**src/rtl/mcu_uart_pkg.sv**
```systemverilog
// Shared constants, state encodings and helpers for the memory-mapped UART.
package mcu_uart_pkg;

  // Register byte offsets; only bits [3:2] are decoded.
  localparam logic [3:0] OFF_TXDATA = 4'h0;
  localparam logic [3:0] OFF_RXDATA = 4'h4;
  localparam logic [3:0] OFF_STATUS = 4'h8;
  localparam logic [3:0] OFF_DIV    = 4'hC;

  // STATUS register bit positions.
  localparam int unsigned ST_TX_FULL     = 0;
  localparam int unsigned ST_TX_EMPTY    = 1;
  localparam int unsigned ST_TX_BUSY     = 2;
  localparam int unsigned ST_RX_VALID    = 3;
  localparam int unsigned ST_RX_OVERRUN  = 4;
  localparam int unsigned ST_TX_OVERFLOW = 5;
  localparam int unsigned ST_FRAME_ERR   = 6;

  // Smallest divisor the bit timers accept; smaller DIV values are clamped.
  localparam logic [15:0] DIV_MIN = 16'd4;

  typedef enum logic [1:0] {TX_IDLE, TX_START, TX_DATA, TX_STOP} tx_state_e;
  typedef enum logic [1:0] {RX_IDLE, RX_START, RX_DATA, RX_STOP} rx_state_e;

  function automatic logic [15:0] eff_div(input logic [15:0] d);
    return (d < DIV_MIN) ? DIV_MIN : d;
  endfunction

endpackage

```
**src/rtl/mcu_uart_fifo.sv**
```systemverilog
// Byte-wide synchronous FIFO for the transmit path. Pushes when full are ignored.
module mcu_uart_fifo #(
  parameter int unsigned DEPTH = 4
) (
  input  logic       clk,
  input  logic       rst_n,
  input  logic       push_i,
  input  logic [7:0] wdata_i,
  input  logic       pop_i,
  output logic [7:0] rdata_o,
  output logic       full_o,
  output logic       empty_o
);

  localparam int unsigned AW = $clog2(DEPTH);

  logic [7:0]  mem_q [DEPTH];
  logic [AW:0] wptr_q, rptr_q;

  // Extra pointer MSB distinguishes full from empty when the indices match.
  assign empty_o = (wptr_q == rptr_q);
  assign full_o  = (wptr_q[AW] != rptr_q[AW]) && (wptr_q[AW-1:0] == rptr_q[AW-1:0]);
  assign rdata_o = mem_q[rptr_q[AW-1:0]];

  // Pointer update; guarded so over/underflow never corrupts state.
  always_ff @(posedge clk or negedge rst_n) begin
    if (!rst_n) begin
      wptr_q <= '0;
      rptr_q <= '0;
    end else begin
      if (push_i && !full_o)  wptr_q <= wptr_q + 1'b1;
      if (pop_i  && !empty_o) rptr_q <= rptr_q + 1'b1;
    end
  end

  // Storage needs no reset: entries are only read after being written.
  always_ff @(posedge clk) begin
    if (push_i && !full_o) mem_q[wptr_q[AW-1:0]] <= wdata_i;
  end

endmodule

```
**src/rtl/mcu_uart.sv**
```systemverilog
// 8N1 UART on the MCU data bus: TX FIFO, single-entry RX holding register,
// programmable baud divisor. Reads are combinational and side-effect free.
module mcu_uart
  import mcu_uart_pkg::*;
#(
  parameter int unsigned TX_DEPTH    = 4,
  parameter logic [15:0] DEFAULT_DIV = 16'd434
) (
  input  logic        clk,
  input  logic        rst_n,
  input  logic        sel_i,
  input  logic [3:0]  addr_i,
  input  logic        we_i,
  input  logic [3:0]  be_i,
  input  logic [31:0] wdata_i,
  output logic [31:0] rdata_o,
  output logic        txd_o,
  input  logic        rxd_i,
  output logic        irq_o
);

  // ---------------- bus decode ----------------
  logic acc_wr, wr_tx, wr_rx, wr_st, wr_div;
  assign acc_wr = sel_i & we_i;
  assign wr_tx  = acc_wr && (addr_i[3:2] == OFF_TXDATA[3:2]) && be_i[0];
  assign wr_rx  = acc_wr && (addr_i[3:2] == OFF_RXDATA[3:2]);
  assign wr_st  = acc_wr && (addr_i[3:2] == OFF_STATUS[3:2]) && be_i[0];
  assign wr_div = acc_wr && (addr_i[3:2] == OFF_DIV[3:2]);

  logic unused_bits;
  assign unused_bits = ^{addr_i[1:0], be_i[3:2], wdata_i[31:16]};

  // ---------------- registers ----------------
  logic [15:0] div_q, div_d, div_eff;
  logic        rx_valid_q, rx_valid_d;
  logic [7:0]  rx_data_q, rx_data_d;
  logic        rx_ovr_q, rx_ovr_d, tx_ovf_q, tx_ovf_d, frm_err_q, frm_err_d;

  assign div_eff = eff_div(div_q);

  // ---------------- TX FIFO ----------------
  logic       tx_pop, fifo_full, fifo_empty;
  logic [7:0] fifo_rdata;

  mcu_uart_fifo #(.DEPTH(TX_DEPTH)) u_fifo (
    .clk     (clk),
    .rst_n   (rst_n),
    .push_i  (wr_tx),
    .wdata_i (wdata_i[7:0]),
    .pop_i   (tx_pop),
    .rdata_o (fifo_rdata),
    .full_o  (fifo_full),
    .empty_o (fifo_empty)
  );

  // ---------------- TX FSM ----------------
  tx_state_e   tx_state_q, tx_state_d;
  logic [15:0] tx_cnt_q, tx_cnt_d, tx_div_q, tx_div_d;
  logic [2:0]  tx_bit_q, tx_bit_d;
  logic [7:0]  tx_sh_q, tx_sh_d;
  logic        txd_q, txd_d, tx_bit_end;

  // Divisor is latched at every bit start so a DIV write only affects the next bit.
  assign tx_bit_end = (tx_cnt_q >= tx_div_q - 16'd1);

  // TX next-state: start bit, 8 data bits LSB first, stop, chaining frames back to back.
  always_comb begin
    tx_state_d = tx_state_q;
    tx_cnt_d   = tx_cnt_q + 16'd1;
    tx_div_d   = tx_div_q;
    tx_bit_d   = tx_bit_q;
    tx_sh_d    = tx_sh_q;
    txd_d      = txd_q;
    tx_pop     = 1'b0;
    case (tx_state_q)
      TX_IDLE: begin
        tx_cnt_d = '0;
        txd_d    = 1'b1;
        if (!fifo_empty) begin
          tx_pop     = 1'b1;
          tx_sh_d    = fifo_rdata;
          txd_d      = 1'b0;
          tx_div_d   = div_eff;
          tx_state_d = TX_START;
        end
      end
      TX_START: if (tx_bit_end) begin
        tx_cnt_d   = '0;
        tx_div_d   = div_eff;
        tx_bit_d   = '0;
        txd_d      = tx_sh_q[0];
        tx_state_d = TX_DATA;
      end
      TX_DATA: if (tx_bit_end) begin
        tx_cnt_d = '0;
        tx_div_d = div_eff;
        if (tx_bit_q == 3'd7) begin
          txd_d      = 1'b1;
          tx_state_d = TX_STOP;
        end else begin
          tx_sh_d  = {1'b0, tx_sh_q[7:1]};
          txd_d    = tx_sh_q[1];
          tx_bit_d = tx_bit_q + 3'd1;
        end
      end
      TX_STOP: if (tx_bit_end) begin
        tx_cnt_d = '0;
        tx_div_d = div_eff;
        if (!fifo_empty) begin
          tx_pop     = 1'b1;
          tx_sh_d    = fifo_rdata;
          txd_d      = 1'b0;
          tx_state_d = TX_START;
        end else begin
          txd_d      = 1'b1;
          tx_state_d = TX_IDLE;
        end
      end
      default: tx_state_d = TX_IDLE;
    endcase
  end

  // TX state register; reset forces the line idle immediately, aborting any frame.
  always_ff @(posedge clk or negedge rst_n) begin
    if (!rst_n) begin
      tx_state_q <= TX_IDLE;
      tx_cnt_q   <= '0;
      tx_div_q   <= DIV_MIN;
      tx_bit_q   <= '0;
      tx_sh_q    <= '0;
      txd_q      <= 1'b1;
    end else begin
      tx_state_q <= tx_state_d;
      tx_cnt_q   <= tx_cnt_d;
      tx_div_q   <= tx_div_d;
      tx_bit_q   <= tx_bit_d;
      tx_sh_q    <= tx_sh_d;
      txd_q      <= txd_d;
    end
  end

  // ---------------- RX FSM ----------------
  logic        rx_s1_q, rx_s2_q;
  rx_state_e   rx_state_q, rx_state_d;
  logic [15:0] rx_cnt_q, rx_cnt_d, rx_half;
  logic [2:0]  rx_bit_q, rx_bit_d;
  logic [7:0]  rx_sh_q, rx_sh_d;
  logic        rx_stop_ok, rx_stop_bad;

  assign rx_half = div_eff >> 1;

  // Two-flop synchronizer for the asynchronous serial input.
  always_ff @(posedge clk or negedge rst_n) begin
    if (!rst_n) begin
      rx_s1_q <= 1'b1;
      rx_s2_q <= 1'b1;
    end else begin
      rx_s1_q <= rxd_i;
      rx_s2_q <= rx_s1_q;
    end
  end

  // RX next-state: confirm start at half a bit, then sample every full bit from there.
  always_comb begin
    rx_state_d  = rx_state_q;
    rx_cnt_d    = rx_cnt_q + 16'd1;
    rx_bit_d    = rx_bit_q;
    rx_sh_d     = rx_sh_q;
    rx_stop_ok  = 1'b0;
    rx_stop_bad = 1'b0;
    case (rx_state_q)
      RX_IDLE: begin
        rx_cnt_d = '0;
        if (!rx_s2_q) rx_state_d = RX_START;
      end
      RX_START: if (rx_cnt_q >= rx_half - 16'd1) begin
        rx_cnt_d   = '0;
        rx_bit_d   = '0;
        rx_state_d = rx_s2_q ? RX_IDLE : RX_DATA;
      end
      RX_DATA: if (rx_cnt_q >= div_eff - 16'd1) begin
        rx_cnt_d = '0;
        rx_sh_d  = {rx_s2_q, rx_sh_q[7:1]};
        rx_bit_d = rx_bit_q + 3'd1;
        if (rx_bit_q == 3'd7) rx_state_d = RX_STOP;
      end
      RX_STOP: if (rx_cnt_q >= div_eff - 16'd1) begin
        rx_cnt_d    = '0;
        rx_stop_ok  = rx_s2_q;
        rx_stop_bad = !rx_s2_q;
        rx_state_d  = RX_IDLE;
      end
      default: rx_state_d = RX_IDLE;
    endcase
  end

  // RX state register.
  always_ff @(posedge clk or negedge rst_n) begin
    if (!rst_n) begin
      rx_state_q <= RX_IDLE;
      rx_cnt_q   <= '0;
      rx_bit_q   <= '0;
      rx_sh_q    <= '0;
    end else begin
      rx_state_q <= rx_state_d;
      rx_cnt_q   <= rx_cnt_d;
      rx_bit_q   <= rx_bit_d;
      rx_sh_q    <= rx_sh_d;
    end
  end

  // ---------------- software-visible state ----------------
  // Clears are applied first so that a same-cycle set always wins.
  always_comb begin
    div_d      = div_q;
    rx_valid_d = rx_valid_q;
    rx_data_d  = rx_data_q;
    rx_ovr_d   = rx_ovr_q;
    tx_ovf_d   = tx_ovf_q;
    frm_err_d  = frm_err_q;
    if (wr_div && be_i[0]) div_d[7:0]  = wdata_i[7:0];
    if (wr_div && be_i[1]) div_d[15:8] = wdata_i[15:8];
    if (wr_st) begin
      if (wdata_i[ST_RX_OVERRUN])  rx_ovr_d  = 1'b0;
      if (wdata_i[ST_TX_OVERFLOW]) tx_ovf_d  = 1'b0;
      if (wdata_i[ST_FRAME_ERR])   frm_err_d = 1'b0;
    end
    if (wr_rx) rx_valid_d = 1'b0;
    // A same-cycle RXDATA write frees the holding register for the new byte.
    if (rx_stop_ok) begin
      if (!rx_valid_q || wr_rx) begin
        rx_data_d  = rx_sh_q;
        rx_valid_d = 1'b1;
      end else begin
        rx_ovr_d = 1'b1;
      end
    end
    if (rx_stop_bad)          frm_err_d = 1'b1;
    if (wr_tx && fifo_full)   tx_ovf_d  = 1'b1;
  end

  // Register file state.
  always_ff @(posedge clk or negedge rst_n) begin
    if (!rst_n) begin
      div_q      <= DEFAULT_DIV;
      rx_valid_q <= 1'b0;
      rx_data_q  <= '0;
      rx_ovr_q   <= 1'b0;
      tx_ovf_q   <= 1'b0;
      frm_err_q  <= 1'b0;
    end else begin
      div_q      <= div_d;
      rx_valid_q <= rx_valid_d;
      rx_data_q  <= rx_data_d;
      rx_ovr_q   <= rx_ovr_d;
      tx_ovf_q   <= tx_ovf_d;
      frm_err_q  <= frm_err_d;
    end
  end

  // ---------------- read mux and outputs ----------------
  logic [6:0] status_w;

  // Combinational read data so the core can complete a load in one cycle.
  always_comb begin
    status_w                 = '0;
    status_w[ST_TX_FULL]     = fifo_full;
    status_w[ST_TX_EMPTY]    = fifo_empty;
    status_w[ST_TX_BUSY]     = (tx_state_q != TX_IDLE);
    status_w[ST_RX_VALID]    = rx_valid_q;
    status_w[ST_RX_OVERRUN]  = rx_ovr_q;
    status_w[ST_TX_OVERFLOW] = tx_ovf_q;
    status_w[ST_FRAME_ERR]   = frm_err_q;
    rdata_o = '0;
    if (sel_i && !we_i) begin
      case (addr_i[3:2])
        OFF_RXDATA[3:2]: rdata_o = {23'b0, rx_valid_q, rx_data_q};
        OFF_STATUS[3:2]: rdata_o = {25'b0, status_w};
        OFF_DIV[3:2]:    rdata_o = {16'b0, div_q};
        default:         rdata_o = '0;
      endcase
    end
  end

  assign txd_o = txd_q;
  assign irq_o = rx_valid_q;

endmodule

```
**config.mk**
```make
export PLATFORM = asap7
export DESIGN_NAME = mcu_uart
export DESIGN_NICKNAME = d
export VERILOG_FILES = /design/src/rtl/mcu_uart_pkg.sv /design/src/rtl/mcu_uart_fifo.sv /design/src/rtl/mcu_uart.sv
export SDC_FILE = /design/constraint.sdc
export NUM_CORES = 1
export LEC_CHECK = 0
export ABC_CLOCK_PERIOD_IN_PS = 1287
export BUFFER_PORTS_ARGS = -buffer_cell BUFx2_ASAP7_75t_R
export CAP_MARGIN = 20
export CORE_ASPECT_RATIO = 1.25
export CORE_UTILIZATION = 36
export CORNER = TC
export DETAILED_ROUTE_END_ITERATION = 10
export GPL_TIMING_DRIVEN = 0
export PLACE_DENSITY = 0.64
export SYNTH_ARGS = -nofsm -noshare
export SYNTH_HDL_FRONTEND = slang
export SYNTH_SLANG_ARGS = --single-unit
```
**constraint.sdc**
```tcl
# times in ps, capacitances in fF
create_clock -name clk -period 1287 [get_ports clk]
set_input_delay 257.4 -clock clk [delete_from_list [all_inputs] [get_ports clk]]
set_output_delay 257.4 -clock clk [all_outputs]
set_load 1 [all_outputs]
```
==> out/metrics.yaml, run 1 <==
maxCapViolations: 0
cts_resized: 0
crit_fanout: 8
synth_largest_area_cell: "DFFASRHQNx1"
timing.rr.end: "rx_cnt_q[13]"
routabilityCongestion: 0.5576
fin_worst_skew_ps: 11.52
path_buf_inv: 3
grt_max_degree: 44
ios: 79
drv_slew: 0
setup_viol: 0
die_h_microns: 23.94
synth.avg_cell_area_sq_um: 0.1316
r2r_setup_slack_ps: 733
cts_made_buffers: 17
path_cells: "BUFx2 > INVx1 > NAND2x1 > NOR2x1 > OA21x2 > BUFx2"
synth_seq_cells: 143
placementRows: 80
ys_seq_area_share_pct: 37.08
worstMarginPinSlew_ps: 108.4
hold_path_startpoint: "rx_s1_q"
finalHoldViolCount: 0
fin_tns_setup_ps: 0
fmax_mhz: 1415
drtPass1Iterations: 4
postSynth.asyncResetShare_pct: 77.62
synth_warnings: 1
core_area_sq_um: 377.9
grt.total_usage_pct: 7.543
dr_wl_m4_microns: 176
required_ps: 1030
relSlewSlack_pct: 66.13
hold_buffers: 0
synth_top_area_share_pct: 30.35
diodes: 0
synth.distinct_cells: 48
synth_area_leaders: "DFFASRHQNx1 30%, NAND2x1 7.6%, DFFHQNx1 6.7%"
rr_startpoint: "div_q[7]"
layout_min_cycle_time_ps: 706.5
wl_per_cell_microns: 2.020
initial_core_util_pct: 36.68
cellPowerDensity_mw_per_mm2: 2852
num-fill-cells: 1910
first_iter_violations: 217
hold_depth: 1
ys.flop_type: "DFFASRHQNx1"
wirelength_mm: 2.854
cp.arrival_ps: 449
synth_most_common_cell: "NAND2x1"
clk-insertion-delay-late_ps: 83
nNetsFinal: 1285
fin_crit_sh_pct: 54.89
dp_hpwl_mm: 2.182
clock_path_buffers: 2
clkTransAtPathRegs_ps: 15
drive_gt1_share_pct: 32.64
drc: 0
worstHoldEndpoint: "rx_s2_q"
post-cts-setup-buffers: 0
setup.worst_path.start: "addr_i[3]"
via_count: 9859
syn-cell-area_sq_um: 138.6
syn_to_final_growth_pct: 15.48
m3_length_mm: 1.519
instances_no_fill: 1413
dp_cells: 1381
crit_path_start_kind: "primary input"
portBuffers: 41
die_area_sq_um: 468.0
crit_path_end_kind: "primary output"
worstSetupPathType: "primary input to primary output"
clockRootBuffer: "BUFx8"
grt_pass1_wl_mm: 4.551
clock_sinks: 143
drt-vias-per-instance: 6.977
critical_path.top_delay_family: "simple AND/OR/NAND/NOR gates"
p_leak_nw: 137.1
antenna_left: 0
syn_inst: 1053
cpMostUsedCell: "BUFx2"
htree_num_levels: 4
overflow: 0
cpPeakStageDelay_ps: 61
synth.cells.most_frequent: "121 x NAND2x1, 111 x DFFASRHQNx1, 103 x INVx1"
crit_slowest_cell: "NAND2x1"
min_path_type: "register to register"
outcome: "completed"
die_w_microns: 19.55
r2r_cells: 13
wirelength_m2_mm: 1.096
cts_tree: "done"
final_core_util_pct: 42.36
ir_worst_vdd_v: 0.001693
rsz0062_at_grt: "false"
grt_pass1_vias: 9137
==> cells in the final DEF, fill, tap and decap left out, types with 9 or more instances in the layout <==
cell type and count:
BUFx16f 16, BUFx3 9, OA211x2 49, AND2x2 32, TIEHIx1 111, BUFx2 107
XNOR2x2 43, AO21x1 69, OAI21x1 13, OA21x2 71, OR3x1 50, OR2x2 24
DFFASRHQNx1 111, NAND2x1 121, AND3x1 65, INVx1 103, AOI21x1 22, AND4x1 25
DFFHQNx1 32, TIELOx1 16, NOR2x1 48
==> sequential cells by signal, indices dropped and copies added, names as in the netlist <==
register       flops
tx_state_q         2
u_fifo.wptr_q      3
rx_s2_q            1
rx_data_q          8
rx_state_q         2
rx_s1_q            1
u_fifo.rptr_q      3
txd_o              1
tx_ovf_q           1
frm_err_q          1
tx_div_q          16
rx_ovr_q           1
tx_sh_q            8
rx_sh_q            8
rx_cnt_q          16
u_fifo.mem_q      32
div_q             16
irq_o              1
tx_bit_q           3
tx_cnt_q          16
rx_bit_q           3
==> cells by family after synthesis <==
family          synth area share, %
buf+inv                       7.783
compound gates                22.10
other cells                 0.06310
fa+ha+maj                   0.09466
simple gates                  26.85
xor+xnor                      6.027
flops                         37.08
==> where the power goes <==
group	switching, mW	total (mW)	internal (mW)	leakage (nW)
combinational	0.0716	0.143	0.0715	100
clock	0.0663	0.172	0.105	11.0
sequential	0.0119	0.142	0.130	26.1
==> final cells by class <==
class	count	area [sq um]	area share [%]
well taps	160	4.666	2.914
flip-flops and latches	143	51.41	32.11
plain buffers	80	6.284	3.925
inverters	103	4.505	2.814
tie cells	127	5.555	3.470
repair buffers	43	3.878	2.423
multi-input cells	725	76.34	47.69
clock inverters	11	1.356	0.8470
clock buffers	21	6.094	3.807
==> through the flow <==
stage / cell area, sq um / power [mW] / hold WS [ps] / setup slack [ps]
floorplan: 144.1 / 0.2654 / 46.63 / 638.9
global placement: 151.7 / 0.2850 / 48.95 / 582.1
detailed placement: 152.6 / 0.2863 / 48.23 / 580.9
CTS: 160.1 / 0.4576 / 47.68 / 581.5
global route: 160.1 / 0.4693 / 48.02 / 573.4
finish: 160.1 / 0.4566 / 47.14 / 580.5
==> worst max path at each step <==
stage            endpoint  slack, ps  depth (start not counted)
3_3_place_gp   rdata_o[3]        582                          6
4_1_cts        rdata_o[3]        581                          6
6_report       rdata_o[5]        581                          6
3_5_place_dp   rdata_o[3]        581                          6
2_1_floorplan  rdata_o[3]        639                          5
5_1_grt        rdata_o[3]        573                          6
==> metal layers <==
| metal | global-route usage, % | share of wire, % |
|---|---|---|
| M2 | 16.01 | 38 |
| M3 | 16.68 | 53 |
| M4 | 2.058 | 6.2 |
| M5 | 1.782 | 2.1 |
| M6 | 0 | 0 |
| M7 | 0 | 0 |
Note: power is estimated with default switching activity, not from simulation.
==> run 2: changes to the inputs <==
- ABC_AREA: default -> 1
- ABC_CLOCK_PERIOD_IN_PS: 1287 -> 625
- PLACE_DENSITY: 0.64 -> 0.66
- clock period: 1287 -> 625 ps (I/O delays scaled with it)
==> out/metrics.yaml, run 2 <==
worstMarginPinSlew_ps: 135.8
largest_register_ff_count: 32
post-cts-setup-buffers: 0
syn-cell-area_sq_um: 155.0
grt_max_degree: 54
p_leak_nw: 143.8
synth.cells.most_frequent: "185 x INVx1, 181 x NOR2x1, 167 x NAND2x1"
die_w_microns: 20.56
maxCapViolations: 0
fin_crit_sh_pct: 93.97
hold_slack_ps: 45.31
postSynth.asyncResetShare_pct: 77.62
layout_min_cycle_time_ps: 587.3
cp.arrival_ps: 645
crit_path_end_kind: "register"
clock_sinks: 143
switchingPower_mw: 0.3796
p_seq_share_pct: 31.8
synth.distinct_cells: 41
dp_cells: 1587
crit_cells: 17
synth_largest_area_cell: "DFFASRHQNx1"
clk-insertion-delay-late_ps: 82
antenna_left: 0
synth_most_common_cell: "INVx1"
synth_top_area_share_pct: 27.15
ios: 79
clock_path_buffers: 2
sw_frac_of_total_pct: 36.71
die_area_sq_um: 518.0
r2r_cells: 17
p_int_mw: 0.6542
first_iter_violations: 167
cts_resized: 0
crit_path_start_kind: "register"
synth_warnings: 1
die_h_microns: 25.20
synth_seq_cells: 143
wirelength_mm: 3.004
diodes: 0
cpMostUsedCell: "NAND2x2"
hold_buffers: 0
crit_slowest_cell: "DFFASRHQNx1"
drt-vias-per-instance: 6.470
r2r_setup_slack_ps: 38
required_ps: 682
crit_fanout: 10
syn_inst: 1248
grt_pass1_vias: 9740
rr_startpoint: "div_q[9]"
cts_made_buffers: 17
hold_path_startpoint: "rxd_i"
outcome: "completed"
cts_tree: "done"
placementRows: 85
worstSetupPathType: "register to register"
portBuffers: 42
layout_commonest_cell: "INVx1"
grt_pass1_wl_mm: 4.845
dp_hpwl_mm: 2.370
drive_gt1_share_pct: 21.26
drv_slew: 0
total_power_mw: 1.034
drtPass1Iterations: 3
critPathCapture: "rx_cnt_q[8]"
p_clk_share_pct: 36.1
path_buf_inv: 2
overflow: 0
timing.rr.end: "rx_cnt_q[8]"
fin_tns_setup_ps: 0
routabilityCongestion: 0.5898
core_area_sq_um: 425.1
min_path_type: "primary input to register"
cellPowerDensity_mw_per_mm2: 5778
combPwrFrac_pct: 32.1
cpPeakStageDelay_ps: 79
via_count: 10480
htree_num_levels: 4
synth.avg_cell_area_sq_um: 0.1242
wl_per_cell_microns: 1.855
relSlewSlack_pct: 57.58
setup_viol: 0
fmax_mhz: 1703
syn_to_final_growth_pct: 15.47
instances_no_fill: 1619
drc: 0
critical_path.top_delay_family: "simple AND/OR/NAND/NOR gates"
grt.total_usage_pct: 7.144
synth_area_leaders: "DFFASRHQNx1 27%, NOR2x1 10%, NAND2x1 9.4%"
setup.worst_path.start: "div_q[9]"
final_core_util_pct: 42.10
path_cells: "NAND2x2 > NOR2x2 > NAND2x2 > OAI22x1 > NAND3x2 > OAI21x1 > NAND2x2 > XOR2x2 > NAND2x2 > NOR2x2 > NAND2x2 > NOR2x2 > NOR2x1 > AOI21x1 > INVx3 > BUFx6f > AND3x4"
final_cell_mix: "185 x INVx1, 181 x NOR2x1, 167 x NAND2x1"
finalHoldViolCount: 0
ir_worst_vdd_v: 0.002778
ys.flop_type: "DFFASRHQNx1"
clkTransAtPathRegs_ps: 16
nNetsFinal: 1481
clockRootBuffer: "BUFx8"
fin_worst_skew_ps: 9.093
ys_seq_area_share_pct: 33.17
rsz0062_at_grt: "false"
initial_core_util_pct: 36.46
==> run 2: cell count changes after synthesis, moves of 46 or more <==
| cell | change |
|---|---|
| NOR2x1 | +133 |
| INVx1 | +82 |
| OA211x2 | -47 |
| NAND2x1 | +46 |
| AOI21x1 | +65 |
| OAI21x1 | +49 |
==> run 2: per-layer routing <==
metal | vias up | global-route usage [%] | routed length, microns
M5 | 0 | 1.291 | 34
M2 | 5848 | 16.83 | 1223
M6 | 0 | 0 | 0
M4 | 33 | 1.361 | 186
M7 | - | 0 | 0
M3 | 404 | 15.09 | 1560
M1 | 4190 | - | -
==> run 2: worst min path at each step <==
stage,endpoint,slack (ps),cells after the start
2_1_floorplan,rx_s2_q,47,1
3_3_place_gp,rx_s2_q,47,1
3_5_place_dp,rx_s2_q,47,1
4_1_cts,rx_s1_q,42,1
5_1_grt,rx_s1_q,42,1
6_report,rx_s1_q,45,1
==> run 2: per-stage QoR <==
step	instance area (sq um)	setup slack, ps
2_1_floorplan	160.4	104.0
3_3_place_gp	168.5	51.09
3_5_place_dp	169.4	45.88
4_1_cts	178.9	40.31
5_1_grt	178.9	15.39
6_report	178.9	37.69
==> run 2: kinds of logic after synthesis <==
family	count (synthesis)	share of synthesized area (%)
AOI/OAI and AO/OA	296	20.71
xor gates and xnor gates	47	4.864
adders and majority gates	7	0.5927
buffers and inverters	242	8.260
DFF	143	33.17
other	2	0.05645
and+or+nand+nor	511	32.35
==> run 2: power groups by stage <==
stage                     Sequential (mW)  Combinational, mW  Clock (mW)
after floorplan                     0.330              0.291           0
after global placement              0.334              0.326           0
after detailed placement            0.334              0.331           0
after CTS                           0.328              0.332       0.379
after global routing                0.331              0.349       0.387
final                               0.328              0.332       0.373
==> run 2: area by class of cell <==
type                    instances  area [sq um]
repair buffers                 44         3.966
plain buffers                  56         4.636
clock buffers                  18         5.745
well taps                     170         4.957
tie cells                     127         5.555
fillers                      2161         246.1
inverters                     186         8.165
clock inverters                14         3.835
multi-input cells             861         90.67
flip-flops and latches        143         51.41
==> run 3: changes to the inputs <==
- ABC_AREA: 1 -> 0
- ABC_CLOCK_PERIOD_IN_PS: 625 -> default
==> out/metrics.yaml, run 3 (synthesized netlist as in run 1, its figures left out) <==
required_ps: 683
fin_tns_setup_ps: 0
cts_made_buffers: 17
routabilityCongestion: 0.5608
rr_startpoint: "div_q[7]"
drt-vias-per-instance: 7.062
dp_slack_ps: 71.34
drc: 0
ir_worst_vdd_v: 0.002810
final_cell_mix: "121 x NAND2x1, 111 x DFFASRHQNx1, 111 x TIEHIx1"
htree_num_levels: 4
dr_wl_m4_microns: 192
first_iter_violations: 229
dp_hpwl_mm: 2.140
p_leak_nw: 136.5
timing.rr.end: "rx_cnt_q[14]"
cellPowerDensity_mw_per_mm2: 5783
critPathCapture: "rx_cnt_q[14]"
largest_register_ff_count: 32
via_count: 9978
overflow: 0
ios: 79
grt.total_usage_pct: 7.381
r2r_cells: 13
drv_slew: 0
worstMarginPinSlew_ps: 109.5
layout_commonest_cell: "NAND2x1"
placementRows: 80
cts_tree: "done"
instances_no_fill: 1413
setup_viol: 0
cp.arrival_ps: 622
clk-insertion-delay-late_ps: 80
min_path_type: "primary input to register"
antenna_left: 0
fin_area_sq_um: 159.9
clock_sinks: 143
drive_gt1_share_pct: 32.64
worstSetupPathType: "register to register"
diodes: 0
setup_ws_ps: 60.97
crit_path_end_kind: "register"
fmax_mhz: 1773
rsz0062_at_grt: "false"
maxCapViolations: 0
portBuffers: 41
setup.worst_path.start: "div_q[7]"
wirelength_mm: 2.807
r2r_setup_slack_ps: 61
nNetsFinal: 1285
m3_length_mm: 1.525
layout_min_cycle_time_ps: 564.0
die_w_microns: 19.55
cts_resized: 0
grt_max_degree: 43
fin_crit_sh_pct: 90.25
core_area_sq_um: 377.9
dp_cells: 1381
crit_fanout: 10
crit_path_start_kind: "register"
fin_worst_skew_ps: 6.994
wirelength_m2_mm: 1.051
relSlewSlack_pct: 65.79
finalHoldViolCount: 0
clockRootBuffer: "BUFx8"
post-cts-setup-buffers: 0
hold_buffers: 0
die_h_microns: 23.94
syn_to_final_growth_pct: 15.38
wl_per_cell_microns: 1.987
grt_pass1_wl_mm: 4.491
initial_core_util_pct: 36.68
grt_pass1_vias: 9096
outcome: "completed"
place_area_sq_um: 152.6
drtPass1Iterations: 4
die_area_sq_um: 468.0
final_core_util_pct: 42.32
clock_path_buffers: 2
clkTransAtPathRegs_ps: 14
==> run 3: changes by cell type in the layout (fill, tap and decap cells not counted), sizes merged, moves of 38 or more <==
cell   change
XNOR2     +42
OR3       +38
OA211     +47
NAND2     -56
INV       -74
OAI21     -49
AOI21     -65
NOR2     -141
==> run 3: metal layers <==
metal	GRT usage, %	up-vias	share of wire (%)
M7	0	-	0
M6	0	2	0
M5	1.458	3	1.3
M4	1.493	38	6.8
M3	16.80	440	54
M2	15.85	5643	37
M1	-	3852	-
==> run 3: where the power goes <==
group	total, mW	switching [mW]	internal [mW]	leakage, nW
Sequential	0.292	0.0244	0.268	26.1
Clock	0.339	0.143	0.195	10.4
Combinational	0.294	0.147	0.147	100
Total	0.925	0.315	0.610	136
==> run 3: final cells by class <==
cell class / count / area (sq um)
fillers: 1865 / 218.0
multi-input cells: 725 / 76.34
flip-flops and latches: 143 / 51.41
plain buffers: 80 / 6.284
tie cells: 127 / 5.555
clock buffers: 17 / 5.307
well taps: 160 / 4.666
inverters: 103 / 4.505
repair buffers: 43 / 3.878
clock inverters: 15 / 1.997
==> run 3: how the worst min path moves through the flow <==
stage | startpoint | to | cells after the start
2_1_floorplan | rx_s1_q | rx_s2_q | 1
3_3_place_gp | rx_s1_q | rx_s2_q | 1
3_5_place_dp | rx_s1_q | rx_s2_q | 1
4_1_cts | rxd_i | rx_s1_q | 1
5_1_grt | rxd_i | rx_s1_q | 1
6_report | rxd_i | rx_s1_q | 1
==> run 3: worst max-delay path, stage by stage, from the launching register on <==
cell         delay (ps)
DFFASRHQNx1          90
AND4x1               47
BUFx6f               25
AND4x2               47
BUFx3                33
NOR2x1               29
XNOR2x2              35
AOI221x1             12
AO221x1              34
AO21x1               29
AO221x2              46
OAI21x1              43
BUFx6f               36
AND3x1               27
==> run 3: per-stage QoR <==
step / total power [mW] / hold WS, ps
finish: 0.9250 / 46.18
CTS: 0.9271 / 39.91
global route: 0.9507 / 42.27
global placement: 0.5856 / 48.32
floorplan: 0.5463 / 46.63
detailed placement: 0.5890 / 48.55
